--- src/rtl/instruction_fetch_unit_pkg.sv ---
// Shared types and constants for the instruction fetch front end.
package instruction_fetch_unit_pkg;

   localparam int unsigned XLEN        = 64;
   localparam int unsigned INSTR_BYTES = 4;
   // addi x0,x0,0: decodes to the control unit's do-nothing default
   localparam logic [31:0] NOP_INSTR   = 32'h0000_0013;

   typedef struct packed {
      logic [XLEN-1:0] pc;
      logic [31:0]     instr;
   } fetch_entry_t;

endpackage

--- src/rtl/instruction_fetch_unit_fetch_fifo.sv ---
// Instruction buffer: synchronous FIFO of {pc, instr}; flush beats push/pop.
module instruction_fetch_unit_fetch_fifo
   import instruction_fetch_unit_pkg::*;
#(
   parameter int unsigned DEPTH = 2
) (
   input  logic                       clk,
   input  logic                       rst_n,
   input  logic                       push_i,
   input  fetch_entry_t               push_data_i,
   input  logic                       pop_i,
   input  logic                       flush_i,
   output logic                       full_o,
   output logic                       empty_o,
   output logic [$clog2(DEPTH+1)-1:0] count_o,
   output fetch_entry_t               head_o
);

   localparam int unsigned PW = $clog2(DEPTH);
   localparam int unsigned CW = $clog2(DEPTH+1);

   fetch_entry_t      mem_q [DEPTH];
   logic [PW-1:0]     wr_ptr_q, wr_ptr_d;
   logic [PW-1:0]     rd_ptr_q, rd_ptr_d;
   logic [CW-1:0]     count_q, count_d;
   logic              push_ok, pop_ok;

   assign full_o  = (count_q == CW'(DEPTH));
   assign empty_o = (count_q == '0);
   assign count_o = count_q;
   assign head_o  = mem_q[rd_ptr_q];
   assign push_ok = push_i && !full_o && !flush_i;
   assign pop_ok  = pop_i && !empty_o && !flush_i;

   // Pointer and occupancy next-state; DEPTH is a power of two so pointers wrap naturally
   always_comb begin
      wr_ptr_d = wr_ptr_q;
      rd_ptr_d = rd_ptr_q;
      count_d  = count_q;
      if (flush_i) begin
         wr_ptr_d = '0;
         rd_ptr_d = '0;
         count_d  = '0;
      end else begin
         if (push_ok) wr_ptr_d = wr_ptr_q + 1'b1;
         if (pop_ok)  rd_ptr_d = rd_ptr_q + 1'b1;
         count_d = count_q + CW'(push_ok) - CW'(pop_ok);
      end
   end

   // Pointer/occupancy registers
   always_ff @(posedge clk or negedge rst_n) begin
      if (!rst_n) begin
         wr_ptr_q <= '0;
         rd_ptr_q <= '0;
         count_q  <= '0;
      end else begin
         wr_ptr_q <= wr_ptr_d;
         rd_ptr_q <= rd_ptr_d;
         count_q  <= count_d;
      end
   end

   // Storage needs no reset: entries are only visible once counted
   always_ff @(posedge clk) begin
      if (push_ok) mem_q[wr_ptr_q] <= push_data_i;
   end

endmodule

--- src/rtl/instruction_fetch_unit.sv ---
// Fetch front end: credit-limited in-order imem requests, response buffering,
// decode handshake and branch redirect with drop of in-flight responses.
module instruction_fetch_unit
   import instruction_fetch_unit_pkg::*;
#(
   parameter logic [XLEN-1:0] RESET_PC   = '0,
   parameter int unsigned     FIFO_DEPTH = 2
) (
   input  logic            clk,
   input  logic            rst_n,
   output logic            imem_req_valid,
   input  logic            imem_req_ready,
   output logic [XLEN-1:0] imem_req_addr,
   input  logic            imem_rsp_valid,
   input  logic [31:0]     imem_rsp_data,
   output logic            dec_valid,
   input  logic            dec_ready,
   output logic [31:0]     dec_instruction,
   output logic [XLEN-1:0] dec_pc,
   input  logic            redirect_valid,
   input  logic [XLEN-1:0] redirect_pc
);

   localparam int unsigned CW  = $clog2(2*FIFO_DEPTH+1);
   localparam int unsigned FCW = $clog2(FIFO_DEPTH+1);

   logic [XLEN-1:0] pc_q, pc_d;
   logic [XLEN-1:0] rsp_pc_q, rsp_pc_d;
   logic [CW-1:0]   outstanding_q, outstanding_d;
   logic [CW-1:0]   drop_q, drop_d;

   logic            fifo_full, fifo_empty;
   logic [FCW-1:0]  fifo_count;
   fetch_entry_t    fifo_head, push_entry;
   logic            accept, rsp_drop, rsp_keep, pop, push;
   logic [XLEN-1:0] redirect_target;

   // Credit covers buffered plus live in-flight requests, so a kept response always fits.
   // Held low while reset is asserted.
   assign imem_req_valid  = rst_n && ((CW'(fifo_count) + outstanding_q) < CW'(FIFO_DEPTH));
   assign imem_req_addr   = pc_q;
   assign accept          = imem_req_valid && imem_req_ready;
   assign rsp_drop        = imem_rsp_valid && (drop_q != '0);
   assign rsp_keep        = imem_rsp_valid && (drop_q == '0) && (outstanding_q != '0);
   assign push            = rsp_keep && !fifo_full;
   assign pop             = dec_valid && dec_ready;
   assign redirect_target = redirect_pc & ~{{(XLEN-2){1'b0}}, 2'b11};
   assign push_entry      = '{pc: rsp_pc_q, instr: imem_rsp_data};

   assign dec_valid       = !fifo_empty;
   assign dec_instruction = fifo_empty ? NOP_INSTR : fifo_head.instr;
   assign dec_pc          = fifo_empty ? '0 : fifo_head.pc;

   // Next-state for PCs and request/drop counters; a redirect turns everything in flight into drops
   always_comb begin
      pc_d          = pc_q;
      rsp_pc_d      = rsp_pc_q;
      outstanding_d = outstanding_q;
      drop_d        = drop_q;
      if (redirect_valid) begin
         pc_d          = redirect_target;
         rsp_pc_d      = redirect_target;
         outstanding_d = '0;
         drop_d        = drop_q + outstanding_q + CW'(accept) - CW'(rsp_drop || rsp_keep);
      end else begin
         if (accept)   pc_d     = pc_q + XLEN'(INSTR_BYTES);
         if (rsp_keep) rsp_pc_d = rsp_pc_q + XLEN'(INSTR_BYTES);
         outstanding_d = outstanding_q + CW'(accept) - CW'(rsp_keep);
         drop_d        = drop_q - CW'(rsp_drop);
      end
   end

   // Fetch state registers
   always_ff @(posedge clk or negedge rst_n) begin
      if (!rst_n) begin
         pc_q          <= RESET_PC;
         rsp_pc_q      <= RESET_PC;
         outstanding_q <= '0;
         drop_q        <= '0;
      end else begin
         pc_q          <= pc_d;
         rsp_pc_q      <= rsp_pc_d;
         outstanding_q <= outstanding_d;
         drop_q        <= drop_d;
      end
   end

   instruction_fetch_unit_fetch_fifo #(
      .DEPTH (FIFO_DEPTH)
   ) u_fetch_fifo (
      .clk         (clk),
      .rst_n       (rst_n),
      .push_i      (push),
      .push_data_i (push_entry),
      .pop_i       (pop),
      .flush_i     (redirect_valid),
      .full_o      (fifo_full),
      .empty_o     (fifo_empty),
      .count_o     (fifo_count),
      .head_o      (fifo_head)
   );

endmodule

--- config.mk ---
export PLATFORM = ihp-sg13g2
export DESIGN_NAME = instruction_fetch_unit
export DESIGN_NICKNAME = d
export VERILOG_FILES = /design/src/rtl/instruction_fetch_unit_pkg.sv /design/src/rtl/instruction_fetch_unit_fetch_fifo.sv /design/src/rtl/instruction_fetch_unit.sv
export SDC_FILE = /design/constraint.sdc
export NUM_CORES = 1
export LEC_CHECK = 0
export BUFFER_PORTS_ARGS = -buffer_cell sg13g2_buf_4
export CORE_MARGIN = 22
export CORE_UTILIZATION = 57
export DETAILED_ROUTE_END_ITERATION = 6
export HOLD_SLACK_MARGIN = 0.15
export PLACE_DENSITY = 0.81
export SLEW_MARGIN = 10
export SYNTH_ARGS = -nofsm -noshare
export SYNTH_HDL_FRONTEND = slang
export SYNTH_SLANG_ARGS = --single-unit
export TNS_END_PERCENT = 100
--- constraint.sdc ---
create_clock -name clk -period 3.85 [get_ports clk]
set_input_delay 0.385 -clock clk [delete_from_list [all_inputs] [get_ports clk]]
set_output_delay 0.385 -clock clk [all_outputs]
set_load 0.01 [all_outputs]
--- ihp-sg13g2_excerpts/config.mk ---
# Some lines of ihp-sg13g2/config.mk
# A value set with ?= is a default, which the design's own settings replace.
export DONT_USE_CELLS += \
sg13g2_lgcp_1 \
sg13g2_sighold \
sg13g2_slgcp_1 \
sg13g2_dfrbp_2
export IO_PLACER_V ?= Metal2
export IO_PLACER_H ?= Metal3
export MIN_ROUTING_LAYER    ?= Metal2
export MAX_ROUTING_LAYER    ?= Metal5
--- ihp-sg13g2_excerpts/tech.lef ---
# Some lines of ihp-sg13g2/lef/sg13g2_tech.lef
LAYER Metal2
  TYPE ROUTING ;
  DIRECTION VERTICAL ;
  PITCH 0.48 ;
  WIDTH 0.20 ;
END Metal2
LAYER Metal3
  TYPE ROUTING ;
  DIRECTION HORIZONTAL ;
  PITCH 0.42 ;
  WIDTH 0.20 ;
END Metal3
LAYER Metal4
  TYPE ROUTING ;
  DIRECTION VERTICAL ;
  PITCH 0.48 ;
  WIDTH 0.20 ;
END Metal4
LAYER Metal5
  TYPE ROUTING ;
  DIRECTION HORIZONTAL ;
  PITCH 0.42 ;
  WIDTH 0.20 ;
END Metal5
# Some lines of ihp-sg13g2/lef/sg13g2_stdcell.lef
SITE CoreSite
  CLASS CORE ;
  SIZE 0.48 BY 3.78 ;
END CoreSite
--- ihp-sg13g2_excerpts/setRC.tcl ---
# Some lines of ihp-sg13g2/setRC.tcl
# Resistance in kohm and capacitance in pF, per um of wire. Final timing uses extracted values instead.
set_layer_rc -layer Metal2 -resistance 2.53519E-03 -capacitance 1.69121E-04
set_layer_rc -layer Metal3 -resistance 1.54329E-03 -capacitance 1.82832E-04
set_layer_rc -layer Metal4 -resistance 6.31424E-04 -capacitance 1.66454E-04
set_layer_rc -layer Metal5 -resistance 6.84051E-04 -capacitance 8.57431E-05
set_wire_rc -signal -resistance 2.07259E-03 -capacitance 1.73072E-04
set_wire_rc -clock -resistance 2.48603E-03 -capacitance 1.44812E-04
--- ihp-sg13g2_excerpts/cells.lib ---
/* An excerpt, not the whole library; the values are those that the flow read. It holds, for a
   selection of cell families, the type with the most instances after synthesis of the first run.
   Some cells of the worst setup path after synthesis of the first run are included. Some of that
   path's arcs have their delay table, in full. Of an arc's conditions, only those that set its
   delay on the path are kept. Everything else is left out. */
/* ihp-sg13g2/lib/sg13g2_stdcell_typ_1p20V_25C.lib */
library (sg13g2_stdcell_typ_1p20V_25C) {
  delay_model : table_lookup;
  capacitive_load_unit (1,pf);
  leakage_power_unit : "1pW";
  time_unit : "1ns";
  voltage_unit : "1V";
  input_threshold_pct_fall : 50;
  input_threshold_pct_rise : 50;
  nom_temperature : 25;
  nom_voltage : 1.2;
  output_threshold_pct_fall : 50;
  output_threshold_pct_rise : 50;
  slew_lower_threshold_pct_fall : 20;
  slew_lower_threshold_pct_rise : 20;
  slew_upper_threshold_pct_fall : 80;
  slew_upper_threshold_pct_rise : 80;
  operating_conditions (sg13g2_stdcell_typ_1p20V_25C) {
    process : 1;
    temperature : 25;
    voltage : 1.2;
  }
  lu_table_template (TIMING_DELAY_7x7ds1) {
    variable_1 : input_net_transition;
    variable_2 : total_output_net_capacitance;
  }
  cell (sg13g2_a21oi_1) {
    area : 9.072;
    cell_leakage_power : 114.477;
    pin (Y) {
      direction : "output";
      function : "!((A1*A2)+B1)";
    }
    pin (A1) {
      direction : "input";
      capacitance : 0.00301392;
      rise_capacitance : 0.00298592;
      fall_capacitance : 0.00304192;
    }
    pin (A2) {
      direction : "input";
      capacitance : 0.00304949;
      rise_capacitance : 0.00309582;
      fall_capacitance : 0.00300316;
    }
    pin (B1) {
      direction : "input";
      capacitance : 0.00287829;
      rise_capacitance : 0.0029488;
      fall_capacitance : 0.00280779;
    }
  }
  cell (sg13g2_a221oi_1) {
    area : 14.5152;
    pin (Y) {
      direction : "output";
      function : "!((A1*A2)+(B1*B2)+C1)";
      timing () {
        related_pin : "C1";
        timing_sense : negative_unate;
        timing_type : combinational;
        when : "(!A1 * !A2 * B1 * !B2)";
        cell_rise (TIMING_DELAY_7x7ds1) {
          index_1 ("0.0186, 0.0966, 0.174, 0.3294, 0.6408, 1.263, 2.5074");
          index_2 ("0.001, 0.0234, 0.039, 0.0648, 0.108, 0.18, 0.3");
          values ( \
            "0.0608354, 0.227885, 0.341697, 0.529318, 0.843513, 1.36626, 2.23792", \
            "0.0892334, 0.26018, 0.37449, 0.563122, 0.87719, 1.40026, 2.27207", \
            "0.109292, 0.292247, 0.406441, 0.594483, 0.909389, 1.43285, 2.30499", \
            "0.137198, 0.353747, 0.473468, 0.66322, 0.977477, 1.50082, 2.3732", \
            "0.175883, 0.451569, 0.591102, 0.796462, 1.11776, 1.64131, 2.51338", \
            "0.228116, 0.588272, 0.763505, 1.01112, 1.37087, 1.91693, 2.78838", \
            "0.29925, 0.771963, 1.00366, 1.3207, 1.76815, 2.39893, 3.33436" \
          );
        }
      }
    }
    pin (A1) {
      direction : "input";
      capacitance : 0.00296655;
      rise_capacitance : 0.00294125;
      fall_capacitance : 0.00299185;
    }
    pin (A2) {
      direction : "input";
      capacitance : 0.00300247;
      rise_capacitance : 0.00305076;
      fall_capacitance : 0.00295419;
    }
    pin (B1) {
      direction : "input";
      capacitance : 0.00292453;
      rise_capacitance : 0.00291621;
      fall_capacitance : 0.00293285;
    }
    pin (B2) {
      direction : "input";
      capacitance : 0.00302059;
      rise_capacitance : 0.00308525;
      fall_capacitance : 0.00295594;
    }
    pin (C1) {
      direction : "input";
      capacitance : 0.0028559;
      rise_capacitance : 0.00293337;
      fall_capacitance : 0.00277843;
    }
  }
  cell (sg13g2_buf_8) {
    area : 23.5872;
    pin (X) {
      direction : "output";
      function : "A";
      timing () {
        related_pin : "A";
        timing_sense : positive_unate;
        timing_type : combinational;
        cell_rise (TIMING_DELAY_7x7ds1) {
          index_1 ("0.0186, 0.0966, 0.174, 0.3294, 0.6408, 1.263, 2.5074");
          index_2 ("0.001, 0.1872, 0.312, 0.5184, 0.864, 1.44, 2.4");
          values ( \
            "0.0558704, 0.128711, 0.172578, 0.244419, 0.365035, 0.565099, 0.898737", \
            "0.0936785, 0.167695, 0.211413, 0.283443, 0.403843, 0.604508, 0.938082", \
            "0.118276, 0.194256, 0.23788, 0.309986, 0.430223, 0.630608, 0.964049", \
            "0.153844, 0.234287, 0.277558, 0.348997, 0.468887, 0.668695, 1.00243", \
            "0.202884, 0.292883, 0.335451, 0.406911, 0.526009, 0.725633, 1.05896", \
            "0.269509, 0.377137, 0.419155, 0.489546, 0.608051, 0.806617, 1.13888", \
            "0.359444, 0.487487, 0.536873, 0.606497, 0.725066, 0.923544, 1.25452" \
          );
        }
      }
    }
    pin (A) {
      direction : "input";
      capacitance : 0.00856578;
      rise_capacitance : 0.00870885;
      fall_capacitance : 0.00842272;
    }
  }
  cell (sg13g2_dfrbpq_1) {
    area : 48.9888;
    cell_leakage_power : 510.516;
    pin (Q) {
      direction : "output";
      function : "IQ";
    }
    pin (CLK) {
      direction : "input";
      capacitance : 0.00276968;
      rise_capacitance : 0.00296935;
      fall_capacitance : 0.00253673;
    }
    pin (D) {
      direction : "input";
      capacitance : 0.00141962;
      rise_capacitance : 0.00140953;
      fall_capacitance : 0.00142972;
    }
    pin (RESET_B) {
      direction : "input";
      capacitance : 0.00508666;
      rise_capacitance : 0.00509659;
      fall_capacitance : 0.00507838;
    }
    ff (IQ,IQN) {
      clear : "RESET_B'";
      clocked_on : "CLK";
      next_state : "D";
    }
  }
  cell (sg13g2_mux2_1) {
    area : 18.144;
    cell_leakage_power : 246.339;
    pin (X) {
      direction : "output";
      function : "(!S*A0)+(S*A1)";
    }
    pin (A0) {
      direction : "input";
      capacitance : 0.00278055;
      rise_capacitance : 0.00282301;
      fall_capacitance : 0.00273808;
    }
    pin (A1) {
      direction : "input";
      capacitance : 0.00288461;
      rise_capacitance : 0.0029269;
      fall_capacitance : 0.00284232;
    }
    pin (S) {
      direction : "input";
      capacitance : 0.00505031;
      rise_capacitance : 0.00509659;
      fall_capacitance : 0.00500403;
    }
  }
  cell (sg13g2_nand2_1) {
    area : 7.2576;
    cell_leakage_power : 81.2456;
    pin (Y) {
      direction : "output";
      function : "!(A*B)";
    }
    pin (A) {
      direction : "input";
      capacitance : 0.00288593;
      rise_capacitance : 0.00292764;
      fall_capacitance : 0.00284422;
    }
    pin (B) {
      direction : "input";
      capacitance : 0.00297812;
      rise_capacitance : 0.00309603;
      fall_capacitance : 0.0028602;
    }
  }
  cell (sg13g2_nand4_1) {
    area : 10.8864;
    pin (Y) {
      direction : "output";
      function : "!(A*B*C*D)";
      timing () {
        related_pin : "B";
        timing_sense : negative_unate;
        timing_type : combinational;
        cell_fall (TIMING_DELAY_7x7ds1) {
          index_1 ("0.0186, 0.0966, 0.174, 0.3294, 0.6408, 1.263, 2.5074");
          index_2 ("0.001, 0.0234, 0.039, 0.0648, 0.108, 0.18, 0.3");
          values ( \
            "0.0712232, 0.249198, 0.371532, 0.573904, 0.912287, 1.4768, 2.41725", \
            "0.0971045, 0.281225, 0.404159, 0.607289, 0.945852, 1.51009, 2.45048", \
            "0.115536, 0.311595, 0.435433, 0.638403, 0.97753, 1.54208, 2.48256", \
            "0.142168, 0.366828, 0.495835, 0.701153, 1.0408, 1.60588, 2.54714", \
            "0.179651, 0.458491, 0.602686, 0.821321, 1.16821, 1.73442, 2.67545", \
            "0.235331, 0.597597, 0.774187, 1.02576, 1.4034, 1.98936, 2.93715", \
            "0.322433, 0.80121, 1.02814, 1.34115, 1.78887, 2.44142, 3.4374" \
          );
        }
      }
    }
    pin (A) {
      direction : "input";
      capacitance : 0.00287103;
      rise_capacitance : 0.00290247;
      fall_capacitance : 0.00283958;
    }
    pin (B) {
      direction : "input";
      capacitance : 0.00301034;
      rise_capacitance : 0.00310698;
      fall_capacitance : 0.00291369;
    }
    pin (C) {
      direction : "input";
      capacitance : 0.00302907;
      rise_capacitance : 0.00313842;
      fall_capacitance : 0.00291972;
    }
    pin (D) {
      direction : "input";
      capacitance : 0.00299934;
      rise_capacitance : 0.00312127;
      fall_capacitance : 0.00287742;
    }
  }
}
Cells and area after synthesis of the first run, for the excerpt's cell types
{"cell_type": "dfrbpq_1", "n": 322, "total_area_um2": 15774.4}
{"cell_type": "mux2_1", "n": 243, "total_area_um2": 4409.0}
{"cell_type": "nand2_1", "n": 149, "total_area_um2": 1081.4}
{"cell_type": "a21oi_1", "n": 133, "total_area_um2": 1206.6}
{"cell_type": "nand4_1", "n": 36, "total_area_um2": 391.9}
{"cell_type": "a221oi_1", "n": 28, "total_area_um2": 406.4}
{"cell_type": "buf_8", "n": 22, "total_area_um2": 518.9}
{"cell_type": "types not in the excerpt (28)", "n": 756, "total_area_um2": 7667.6}
{"cell_type": "all cells", "n": 1689, "total_area_um2": 31456.2}

Worst setup path after synthesis of the first run, arc by arc
No wires, ideal clock.
{"block": "synth_path_start", "path_type": "reg2reg", "launch_clock_arrival_ns": 0.0000}
{"cell_type": "dfrbpq_1", "pins": "CLK to Q", "edge_in_out": "rise to rise", "input_slew_ns": 0.0000, "fanout": 2, "load_cap_pF": 0.0187, "cell_delay_ns": 0.1988, "out_arrival_ns": 0.1988}
{"cell_type": "buf_8", "pins": "A to X", "edge_in_out": "rise to rise", "input_slew_ns": 0.0851, "fanout": 5, "load_cap_pF": 0.0164, "cell_delay_ns": 0.0942, "out_arrival_ns": 0.2930}
{"cell_type": "and4_1", "pins": "B to X", "edge_in_out": "rise to rise", "input_slew_ns": 0.0249, "fanout": 1, "load_cap_pF": 0.0087, "cell_delay_ns": 0.1586, "out_arrival_ns": 0.4516}
{"cell_type": "buf_8", "pins": "A to X", "edge_in_out": "rise to rise", "input_slew_ns": 0.0611, "fanout": 5, "load_cap_pF": 0.0137, "cell_delay_ns": 0.0815, "out_arrival_ns": 0.5332}
{"cell_type": "and3_1", "pins": "B to X", "edge_in_out": "rise to rise", "input_slew_ns": 0.0225, "fanout": 1, "load_cap_pF": 0.0027, "cell_delay_ns": 0.1062, "out_arrival_ns": 0.6394}
{"cell_type": "buf_2", "pins": "A to X", "edge_in_out": "rise to rise", "input_slew_ns": 0.0322, "fanout": 3, "load_cap_pF": 0.0091, "cell_delay_ns": 0.0750, "out_arrival_ns": 0.7144}
{"cell_type": "nand4_1", "pins": "B to Y", "edge_in_out": "rise to fall", "input_slew_ns": 0.0312, "fanout": 3, "load_cap_pF": 0.0135, "cell_delay_ns": 0.1752, "out_arrival_ns": 0.8896}
{"cell_type": "nor4_2", "pins": "D to Y", "edge_in_out": "fall to rise", "input_slew_ns": 0.1840, "fanout": 1, "load_cap_pF": 0.0087, "cell_delay_ns": 0.1549, "out_arrival_ns": 1.0446}
{"cell_type": "buf_8", "pins": "A to X", "edge_in_out": "rise to rise", "input_slew_ns": 0.1528, "fanout": 9, "load_cap_pF": 0.0276, "cell_delay_ns": 0.1223, "out_arrival_ns": 1.1669}
{"cell_type": "mux2_1", "pins": "S to X", "edge_in_out": "rise to fall", "input_slew_ns": 0.0334, "fanout": 1, "load_cap_pF": 0.0028, "cell_delay_ns": 0.1502, "out_arrival_ns": 1.3170}
{"cell_type": "a221oi_1", "pins": "C1 to Y", "edge_in_out": "fall to rise", "input_slew_ns": 0.0351, "fanout": 1, "load_cap_pF": 0.0014, "cell_delay_ns": 0.0699, "out_arrival_ns": 1.3870}
{"block": "synth_capture", "arrival_time_ns": 1.3870, "t_required_ns": 3.7119, "setup_slack_ns": 2.3249}

==> results of run 1 <==
## metrics by stage
stage / total power, mW / instances / worst slack [ns] / cell area (sq um) / utilization, %
5_1_grt: 9.99 / 2140 / 1.10 / 37900 / 69.9
4_1_cts: 9.71 / 2140 / 1.30 / 37900 / 69.9
6_report: 9.69 / 2140 / 1.37 / 37900 / 69.9
2_1_floorplan: 6.35 / 1879 / 2.32 / 32800 / -
3_3_place_gp: 6.63 / 2082 / 1.04 / 35400 / 65.4
3_5_place_dp: 6.70 / 2082 / 1.02 / 35400 / 65.4
## kinds of logic after synthesis
logic type             count (synthesis)  share of synthesized area [%]
AND/OR/NAND/NOR                      584                           17.6
flip-flops                           322                           50.1
buffers and inverters                264                           8.24
multiplexers                         243                           14.0
AO/OA/AOI/OAI                        190                           6.06
XOR/XNOR                              84                           3.88
other                                  2                         0.0461
## final timing paths
check                                          start                         to  slack, ns  cells after the start
min                                   redirect_pc[8]           imem_req_addr[8]       0.24                      3
max in group asynchronous                      rst_n               rsp_pc_q[41]       2.14                      7
min reg2reg                u_fetch_fifo.mem_q[1][70]  u_fetch_fifo.mem_q[1][70]       0.28                      2
max reg2reg                                drop_q[0]   u_fetch_fifo.mem_q[0][7]       1.37                      6
max                                        drop_q[0]   u_fetch_fifo.mem_q[0][7]       1.37                      6
min in group asynchronous                      rst_n               rsp_pc_q[53]       0.52                      2
## cell type report
type	count	area (sq um)	area share, %
clock buffer	58	2430	6.43
inverter	52	283	0.748
multi-input combinational	1101	13100	34.5
sequential	322	15800	41.7
tie	192	1390	3.68
timing repair buffer	415	4890	12.9
## state kept, by name (all words and copies together), names as in the netlist
signal,flops
u_fetch_fifo.mem_q,188
u_fetch_fifo.rd_ptr_q,1
rsp_pc_q,62
u_fetch_fifo.wr_ptr_q,1
imem_req_addr,62
u_fetch_fifo.count_o,2
drop_q,3
outstanding_q,3
## routing by layer
layer / global-route usage [%] / vias up
Metal1: - / 6718
Metal2: 26.8 / 5959
Metal3: 15.9 / 274
Metal4: 0.323 / 0
Metal5: 0 / -
## cell usage in the layout, fill, tap and decap left out, types with 9 or more instances in the layout
master / instances
nor3_1: 46
tiehi: 188
buf_4: 257
nand2_1: 149
buf_8: 9
nand3_1: 45
buf_16: 49
dfrbpq_1: 322
and3_1: 12
xnor2_1: 50
a21oi_1: 133
nor2b_1: 16
nor4_2: 14
xor2_1: 34
a221oi_1: 28
nor3_2: 10
inv_1: 52
mux2_1: 243
and4_1: 38
nand2b_1: 100
o21ai_1: 20
buf_1: 150
nand4_1: 36
nor2_1: 59
nor4_1: 21
and2_1: 25
## worst min-delay path, cell delays in order
cell	delay, ns
buf_4	0.06
inv_1	0.03
a21oi_1	0.05
## Yosys cell counts (12+ instances only)
master	instances
buf_1	101
buf_4	39
mux2_1	243
nor4_2	14
a221oi_1	28
nor2_1	59
o21ai_1	20
and3_1	12
nor3_1	46
and2_1	25
buf_2	49
nor2b_1	16
xor2_1	34
buf_8	22
xnor2_1	50
nor4_1	21
nand2_1	149
dfrbpq_1	322
nand3_1	45
nand2b_1	100
nand4_1	36
and4_1	38
a21oi_1	133
inv_1	52
## power breakdown
group	switching, mW	internal (mW)
clock	1.00	2.01
combinational	0.478	0.612
sequential	0.291	5.30
total	1.77	7.92
==> out/qor.txt, run 1 <==
Overflow after GRT: 0
Period minus WS final: 2.48 ns
Post-synthesis sequential area ratio: 50.1%
Metal2 WL: 34.9 mm
I/O pins: 264
Synth warn: 1
CP top delay family: simple AND/OR/NAND/NOR gates
Routed wire length: 63.5 mm
Num rows: 61
Worst slew margin: 59.2%
Clock Path Buffers: 3
Layout cell share with drive strength beyond 1: 16.4%
Power density cells: 256 nW/um^2
Maximum vdd ir drop: 0.00403 V
Top cell type's share of synthesized area: 50.1%
Fmax: 0.403 GHz
Final-report setup violation count: 0
WP data arrival: 2.68 ns
Hold Fails Final Rpt: 0
Top_reg_cell synth: dfrbpq_1
Startpoint Class: register
GP Congestion: 0.545
First-pass GRT wire length: 95.7 mm
Die X: 279 um
Nets: 2236
DR vias/cell: 6.05
Critical-path cell list: nor2b_1 -> nand3_1 -> nor4_1 -> buf_2 -> buf_1 -> mux2_1
CP max FO: 8
Setup_tns: 0 ns
Number of global-route vias before repair: 13300
Mapped cell area: 31500 sq um
Max-fanout violation count: 0
CORE AREA: 54100 sq um
Crit path largest cell delay: 0.88 ns
Largest area contributor in the netlist: dfrbpq_1
# Taps: 0
Yosys cell types: 35
CTS tree: done
Unrepaired setup endpoints after global routing: false
WP data required: 4.05 ns
Status: complete, no violations
Mapped Cells: 1689
Placed wire-length estimate: 50.3 mm
Routed Antenna Nets: 0
CTS Sinks: 322
Starting density of the core: 58.1%
Clk slew on worst S/H paths: 0.03 ns
Max_cap viols: 0
Wire length per cell: 29.7 um
Ranking of synthesized cells by area: dfrbpq_1 50%, mux2_1 14%, a21oi_1 3.8%, nand2_1 3.4%, nand2b_1 2.9%
Area of the die: 77800 sq um
Post-CTS Hold Buffers: 0
DRC: 0
Area Overhead vs Synth: 20.3%
Crit path capture type: register
Slowest-stage cell, CP: nor4_1
Pleak: 1300 nW
DR WL Metal3: 26.6 mm
Initial antenna violation count: 0
Metal4 wire len: 1.92 mm
Uppermost layer routed: Metal4
# resized after CTS: 0
Largest net degree at the start of global routing: 9
CTS Buf Count: 50
Synth Register Bits: 322
Slew @ Worst Pin: 1.02 ns
Avg Cell Area, Syn: 18.6 sq um
Bufs and invs on worst path: 2
Total GRT Usage: 10.4%
# fillers: 2396
Worst hold slack: 0.243 ns
First DRT Iteration DRCs: 690
Antenna Cells: 0
Vias post-DR: 13000
Port bufs: 257
Root Driver: buf_8
Hold/Removal Path Class: in2reg
Post-CTS Setup Inserts: 0
Clock latency at the later pin of the worst-skew pair: 0.32 ns
Crit share post-route: 64.5%
Detailed Routing Iterations Pass 1: 4
Slew Viols, Final: 0
Crit path kind: reg2reg
H-tree depth: 3
Die Span Y: 279 um
Post-route clock skew: 0.0101 ns
Note: power is estimated with default switching activity, not from simulation.
==> run 2: changes to the inputs <==
--- a/config.mk
+++ b/config.mk
@@ -7,10 +7,10 @@
 export LEC_CHECK = 0
 export BUFFER_PORTS_ARGS = -buffer_cell sg13g2_buf_4
 export CORE_MARGIN = 22
-export CORE_UTILIZATION = 57
+export CORE_UTILIZATION = 52
 export DETAILED_ROUTE_END_ITERATION = 6
 export HOLD_SLACK_MARGIN = 0.15
-export PLACE_DENSITY = 0.81
+export PLACE_DENSITY = 0.78
 export SLEW_MARGIN = 10
 export SYNTH_ARGS = -nofsm -noshare
 export SYNTH_HDL_FRONTEND = slang
==> constraint.sdc (replaced) <==
create_clock -name clk -period 2.15 [get_ports clk]
set_input_delay 0.215 -clock clk [delete_from_list [all_inputs] [get_ports clk]]
set_output_delay 0.215 -clock clk [all_outputs]
set_load 0.01 [all_outputs]
==> run 2 against run 1 <==
Net effect: first-iteration DRC count decreased by 1.2%; final cell count up 5.9%; largest cell class unchanged; worst setup slack worse by 1.1 ns; clock skew increased by 0.0028 ns; largest power group unchanged; total power increased by 81%.
==> out/qor.txt, run 2 (synthesis results as in run 1) <==
Most common cell after layout, fill and taps aside: dfrbpq_1 (unchanged)
Worst reg-to-reg path cell count: 7 (was 6)
Hold Path Sink: drop_q[0] (was imem_req_addr[8])
Worst slew margin: 84.6% (was 59.2%)
Total GRT Usage: 10.2% (was 10.4%)
Post-route clock skew: 0.0129 ns (was 0.0101 ns)
First-pass GRT wire length: 102 mm (was 95.7 mm)
Worst hold start: imem_rsp_valid (was redirect_pc[8])
Overflow after GRT: 0 (unchanged)
Setup_tns: 0 ns (unchanged)
CORE AREA: 59500 sq um (was 54100 sq um)
Slew Viols, Final: 0 (unchanged)
R2R Path Start: rsp_pc_q[6] (was drop_q[0])
CTS Buf Count: 50 (unchanged)
Period minus WS final: 1.92 ns (was 2.48 ns)
Final-report setup violation count: 0 (unchanged)
Nets: 2362 (was 2236)
Hold Fails Final Rpt: 0 (unchanged)
Largest net degree at the start of global routing: 9 (unchanged)
CP max FO: 8 (unchanged)
Starting density of the core: 52.9% (was 58.1%)
Initial antenna violation count: 0 (unchanged)
Startpoint Class: register (unchanged)
Power density cells: 440 nW/um^2 (was 256 nW/um^2)
Fin util: 66.9% (was 69.9%)
Most frequent cells in the layout: 322 x dfrbpq_1, 263 x buf_4, 243 x mux2_1 (was 322 x dfrbpq_1, 257 x buf_4, 243 x mux2_1)
DRC: 0 (unchanged)
Clock Path Buffers: 3 (unchanged)
Vias post-DR: 13400 (was 13000)
DR vias/cell: 5.92 (was 6.05)
GR peak layer: Metal2 (unchanged)
H-tree depth: 3 (unchanged)
Slew @ Worst Pin: 0.386 ns (was 1.02 ns)
I/O pins: 264 (unchanged)
Hold/Removal Path Class: in2reg (unchanged)
Clock latency at the later pin of the worst-skew pair: 0.32 ns (about the same)
Area of the die: 84100 sq um (was 77800 sq um)
Number of global-route vias before repair: 14100 (was 13300)
Die X: 290 um (was 279 um)
Unrepaired setup endpoints after global routing: false (unchanged)
Antenna Cells: 0 (unchanged)
CTS Sinks: 322 (unchanged)
# Taps: 0 (unchanged)
Placed wire-length estimate: 51.5 mm (was 50.3 mm)
Die Span Y: 290 um (was 279 um)
Wire length per cell: 29.4 um (was 29.7 um)
GP Congestion: 0.554 (was 0.545)
WP data required: 2.32 ns (was 4.05 ns)
GR Layer Usage Metal2: 25.9% (was 26.8%)
Metal4 usage: 0.348% (was 0.323%)
Clk slew on worst S/H paths: 0.03 ns (about the same)
Pleak: 1550 nW (was 1300 nW)
Status: complete, no violations (unchanged)
Metal3 Usage GRT: 15.8% (was 15.9%)
Routed Antenna Nets: 0 (unchanged)
Maximum vdd ir drop: 0.00807 V (was 0.00403 V)
Max-fanout violation count: 0 (unchanged)
Max_cap viols: 0 (unchanged)
# fillers: 2682 (was 2396)
Crit path kind: reg2reg (unchanged)
WP data arrival: 2.09 ns (was 2.68 ns)
Port bufs: 257 (unchanged)
Layout cell share with drive strength beyond 1: 16.2% (was 16.4%)
Root Driver: buf_8 (unchanged)
Crit path capture type: register (unchanged)
Max FFs per register: 188 (unchanged)
Detailed Routing Iterations Pass 1: 5 (was 4)
Worst R2R End: rsp_pc_q[58] (was u_fetch_fifo.mem_q[0][7])
Top reg by flops: u_fetch_fifo.mem_q (unchanged)
Worst reg2reg setup slack: 0.23 ns (was 1.37 ns)
First DRT Iteration DRCs: 682 (was 690)
Crit share post-route: 89.3% (was 64.5%)
Fmax: 0.521 GHz (was 0.403 GHz)
CTS tree: done (unchanged)
Area Overhead vs Synth: 26.4% (was 20.3%)
Worst hold path depth: 5 (was 3)
Num rows: 64 (was 61)
Routed wire length: 66.5 mm (was 63.5 mm)
run 2: critical path, cell delays in order, from the launching register on:
cell and delay, ns:
dfrbpq_1 0.26, nand4_1 0.27, nor3_2 0.26, nand3_1 0.34
nor3_1 0.19, buf_1 0.20, nand3_1 0.11, a221oi_1 0.13
run 2: cell type report:
type | count | area [sq um] | share of cell area (%)
Sequential cell | 322 | 15800 | 39.7
Timing Repair Buffer | 541 | 6790 | 17.1
Multi-Input combinational cell | 1101 | 13100 | 32.9
Inverter | 52 | 283 | 0.712
Tie cell | 192 | 1390 | 3.50
Clock buffer | 58 | 2430 | 6.12
run 2: report_power, final:
group / internal (mW) / switching (mW)
Sequential: 9.49 / 0.506
Clock: 3.60 / 1.80
Combinational: 1.20 / 0.895
run 2: worst max path at each step:
stage / start / endpoint / slack [ns] / cells past startpoint
CTS: u_fetch_fifo.rd_ptr_q / dec_pc[9] / 0.20 / 7
finish: rsp_pc_q[6] / rsp_pc_q[58] / 0.23 / 7
floorplan: imem_req_addr[40] / imem_req_addr[55] / 0.62 / 10
global placement: rsp_pc_q[6] / rsp_pc_q[41] / 0.31 / 8
detailed placement: rsp_pc_q[6] / rsp_pc_q[58] / 0.25 / 7
global route: u_fetch_fifo.rd_ptr_q / dec_pc[9] / 0.04 / 7
run 2: routing by layer:
| layer | wire length [um] | up-vias | part of all wire (%) |
|---|---|---|---|
| Metal5 | 18 | - | 0.027 |
| Metal1 | - | 6968 | - |
| Metal4 | 1750 | 2 | 2.6 |
| Metal3 | 28200 | 245 | 42 |
| Metal2 | 36600 | 6193 | 55 |
run 2: metrics by stage:
step	cells	power (mW)	cell area (sq um)	worst slack, ns	hold slack [ns]
after global routing	2266	18.0	39800	0.0394	0.274
after CTS	2266	17.5	39800	0.203	0.240
after floorplan	1879	11.4	32800	0.625	0.263
after detailed placement	2111	12.0	35700	0.254	0.278
final	2266	17.5	39800	0.229	0.277
after global placement	2111	11.9	35700	0.309	0.273
run 2: what timing repair did:
item / 4_1_cts / 5_1_grt
setup buffers: 0 / 0
hold endpoints to repair: 189 / 0
resized for setup: 0 / 0
hold buffers: 97 / 0
setup endpoints to repair: 0 / 0
==> run 3: changes to the inputs <==
--- a/config.mk
+++ b/config.mk
@@ -7,10 +7,10 @@
 export LEC_CHECK = 0
 export BUFFER_PORTS_ARGS = -buffer_cell sg13g2_buf_4
 export CORE_MARGIN = 22
-export CORE_UTILIZATION = 52
+export CORE_UTILIZATION = 25
 export DETAILED_ROUTE_END_ITERATION = 6
+export GPL_TIMING_DRIVEN = 0
 export HOLD_SLACK_MARGIN = 0.15
-export PLACE_DENSITY = 0.78
 export SLEW_MARGIN = 10
 export SYNTH_ARGS = -nofsm -noshare
 export SYNTH_HDL_FRONTEND = slang
==> run 3 against run 2 <==
Net effect: final cell count increased by 6.8%; sequential cell count did not move; die area is 89% higher; global-route usage down 3.0 points; sequential share of layout area is 2.0 points lower; critical path type unchanged.
==> out/qor.txt, run 3 (synthesis results as in run 1) <==
Number of global-route vias before repair: 14600 (was 14100)
Area of the die: 159000 sq um (was 84100 sq um)
Metal4 wire len: 1.87 mm (was 1.75 mm)
Post-route clock skew: 0.0138 ns (was 0.0129 ns)
# fillers: 7897 (was 2682)
Final-report setup violation count: 0 (unchanged)
CTS tree: done (unchanged)
Slew Viols, Final: 0 (unchanged)
Worst hold slack: 0.212 ns (was 0.277 ns)
Crit path kind: reg2reg (unchanged)
Vias post-DR: 14300 (was 13400)
DP Worst Slack: -0.918 ns (was 0.254 ns)
Critical-path cell list: buf_8 -> buf_2 -> or3_1 -> buf_1 -> nand3_1 -> buf_2 -> nor4_2 -> buf_4 -> buf_8 -> buf_4 -> buf_4 -> buf_2 -> mux2_1 (was nand4_1 -> nor3_2 -> nand3_1 -> nor3_1 -> buf_1 -> nand3_1 -> a221oi_1)
Status: complete, no violations (unchanged)
WP data required: 2.32 ns (about the same)
Nets: 2515 (was 2362)
WP data arrival: 2.21 ns (was 2.09 ns)
Max-fanout violation count: 0 (unchanged)
Fmax: 0.489 GHz (was 0.521 GHz)
Metal2 WL: 46.8 mm (was 36.6 mm)
Unrepaired setup endpoints after global routing: false (unchanged)
Num rows: 93 (was 64)
CTS Sinks: 322 (unchanged)
CORE AREA: 125000 sq um (was 59500 sq um)
Pleak: 5480 nW (was 1550 nW)
Crit share post-route: 95.1% (was 89.3%)
Hold/Removal Path Class: in2reg (unchanged)
Initial antenna violation count: 2 (was 0)
Slowest-stage cell, CP: mux2_1 (was nand3_1)
Metal3 Usage GRT: 11.9% (was 15.8%)
Crit path capture type: register (unchanged)
CTS Buf Count: 50 (unchanged)
Startpoint Class: register (unchanged)
Antenna Cells: 0 (unchanged)
GR Layer Usage Metal2: 17.6% (was 25.9%)
Root Driver: buf_16 (was buf_8)
Die Span Y: 399 um (was 290 um)
Largest net degree at the start of global routing: 9 (unchanged)
Placed wire-length estimate: 72.8 mm (was 51.5 mm)
Total GRT Usage: 7.26% (was 10.2%)
Bufs and invs on worst path: 9 (was 1)
# Taps: 0 (unchanged)
H-tree depth: 3 (unchanged)
Starting density of the core: 25.3% (was 52.9%)
Detailed Routing Iterations Pass 1: 4 (was 5)
Routed wire length: 90.0 mm (was 66.5 mm)
Slew @ Worst Pin: 0.431 ns (was 0.386 ns)
DRC: 0 (unchanged)
Fin util: 33.6% (was 66.9%)
Overflow after GRT: 0 (unchanged)
Period minus WS final: 2.04 ns (was 1.92 ns)
Clock Path Buffers: 3 (unchanged)
Layout cell share with drive strength beyond 1: 20.6% (was 16.2%)
I/O pins: 264 (unchanged)
Most frequent cells in the layout: 319 x dfrbpq_1, 308 x buf_4, 243 x mux2_1 (was 322 x dfrbpq_1, 263 x buf_4, 243 x mux2_1)
Setup_tns: 0 ns (unchanged)
Clock latency at the later pin of the worst-skew pair: 0.29 ns (was 0.32 ns)
Most common cell after layout, fill and taps aside: dfrbpq_1 (unchanged)
Max FFs per register: 188 (unchanged)
Maximum vdd ir drop: 0.00772 V (was 0.00807 V)
Setup WS post-layout: 0.105 ns (was 0.229 ns)
Routed Antenna Nets: 0 (unchanged)
DR WL Metal3: 41.3 mm (was 28.2 mm)
GP Congestion: 0.527 (was 0.554)
Clk slew on worst S/H paths: 0.03 ns (about the same)
CP max FO: 8 (unchanged)
Metal4 usage: 0.0636% (was 0.348%)
Crit path largest cell delay: 0.19 ns (was 0.34 ns)
Power, Total: 18.3 mW (was 17.5 mW)
DR vias/cell: 5.89 (was 5.92)
Power density cells: 437 nW/um^2 (was 440 nW/um^2)
Die X: 399 um (was 290 um)
Max_cap viols: 0 (unchanged)
First DRT Iteration DRCs: 782 (was 682)
Worst slew margin: 82.8% (was 84.6%)
Wire length per cell: 37.2 um (was 29.4 um)
Area Overhead vs Synth: 33.1% (was 26.4%)
Top reg by flops: u_fetch_fifo.mem_q (unchanged)
CP top delay family: buffers and inverters (was simple AND/OR/NAND/NOR gates)
First-pass GRT wire length: 126 mm (was 102 mm)
GR peak layer: Metal2 (unchanged)
Port bufs: 255 (was 257)
Hold Fails Final Rpt: 0 (unchanged)
run 3: final cells by class:
cell class              count  area, sq um  area share, %
flip-flops and latches    322        15800           37.7
clock buffers              58         2630           6.28
inverters                  52          283          0.676
repair buffers            483         6320           15.1
plain buffers             211         2330           5.56
tie cells                 192         1390           3.33
multi-input cells        1101        13100           31.4
run 3: power by group:
group / total [mW] / switching (mW) / internal [mW]
clock network: 5.91 / 1.98 / 3.92
logic: 2.50 / 1.14 / 1.36
registers: 9.88 / 0.391 / 9.49
run 3: timing repair:
item | 4_1_cts | 5_1_grt
gates resized for setup | 35 | 26
pin swaps | 4 | 6
gates cloned | 0 | 0
setup buffers | 5 | 15
hold buffers | 89 | 1
endpoints found under the setup margin | 225 | 138
hold endpoints to repair | 172 | 1
run 3: layer usage:
layer   vias up  share of wire [%]
Metal1     7276                  -
Metal2     6710                 52
Metal3      266                 46
Metal4        0                2.1
Metal5        -                  0
run 3: path summary, 6_finish.rpt:
check	depth (start not counted)	startpoint	slack (ns)	to
setup reg to reg	13	outstanding_q[2]	0.11	u_fetch_fifo.mem_q[0][61]
hold reg to reg	2	u_fetch_fifo.mem_q[1][69]	0.28	u_fetch_fifo.mem_q[1][69]
min in group asynchronous	2	rst_n	0.28	outstanding_q[2]
hold / removal	3	redirect_pc[17]	0.21	rsp_pc_q[17]
setup / recovery	13	outstanding_q[2]	0.11	u_fetch_fifo.mem_q[0][61]
max in group asynchronous	5	rst_n	0.95	rsp_pc_q[8]
run 3: through the flow:
stage                     std cells  instance area (sq um)
after floorplan                1879                  32800
after global placement         2134                  36500
after detailed placement       2253                  37400
after CTS                      2404                  41600
after global routing           2419                  41900
final                          2419                  41900
run 3: tightest hold or removal path, delay by kind of cell:
family	cells	cell delay [ns]
AOI/OAI and AO/OA	1	0.06
buffers and inverters	1	0.06
and+or+nand+nor	1	0.09
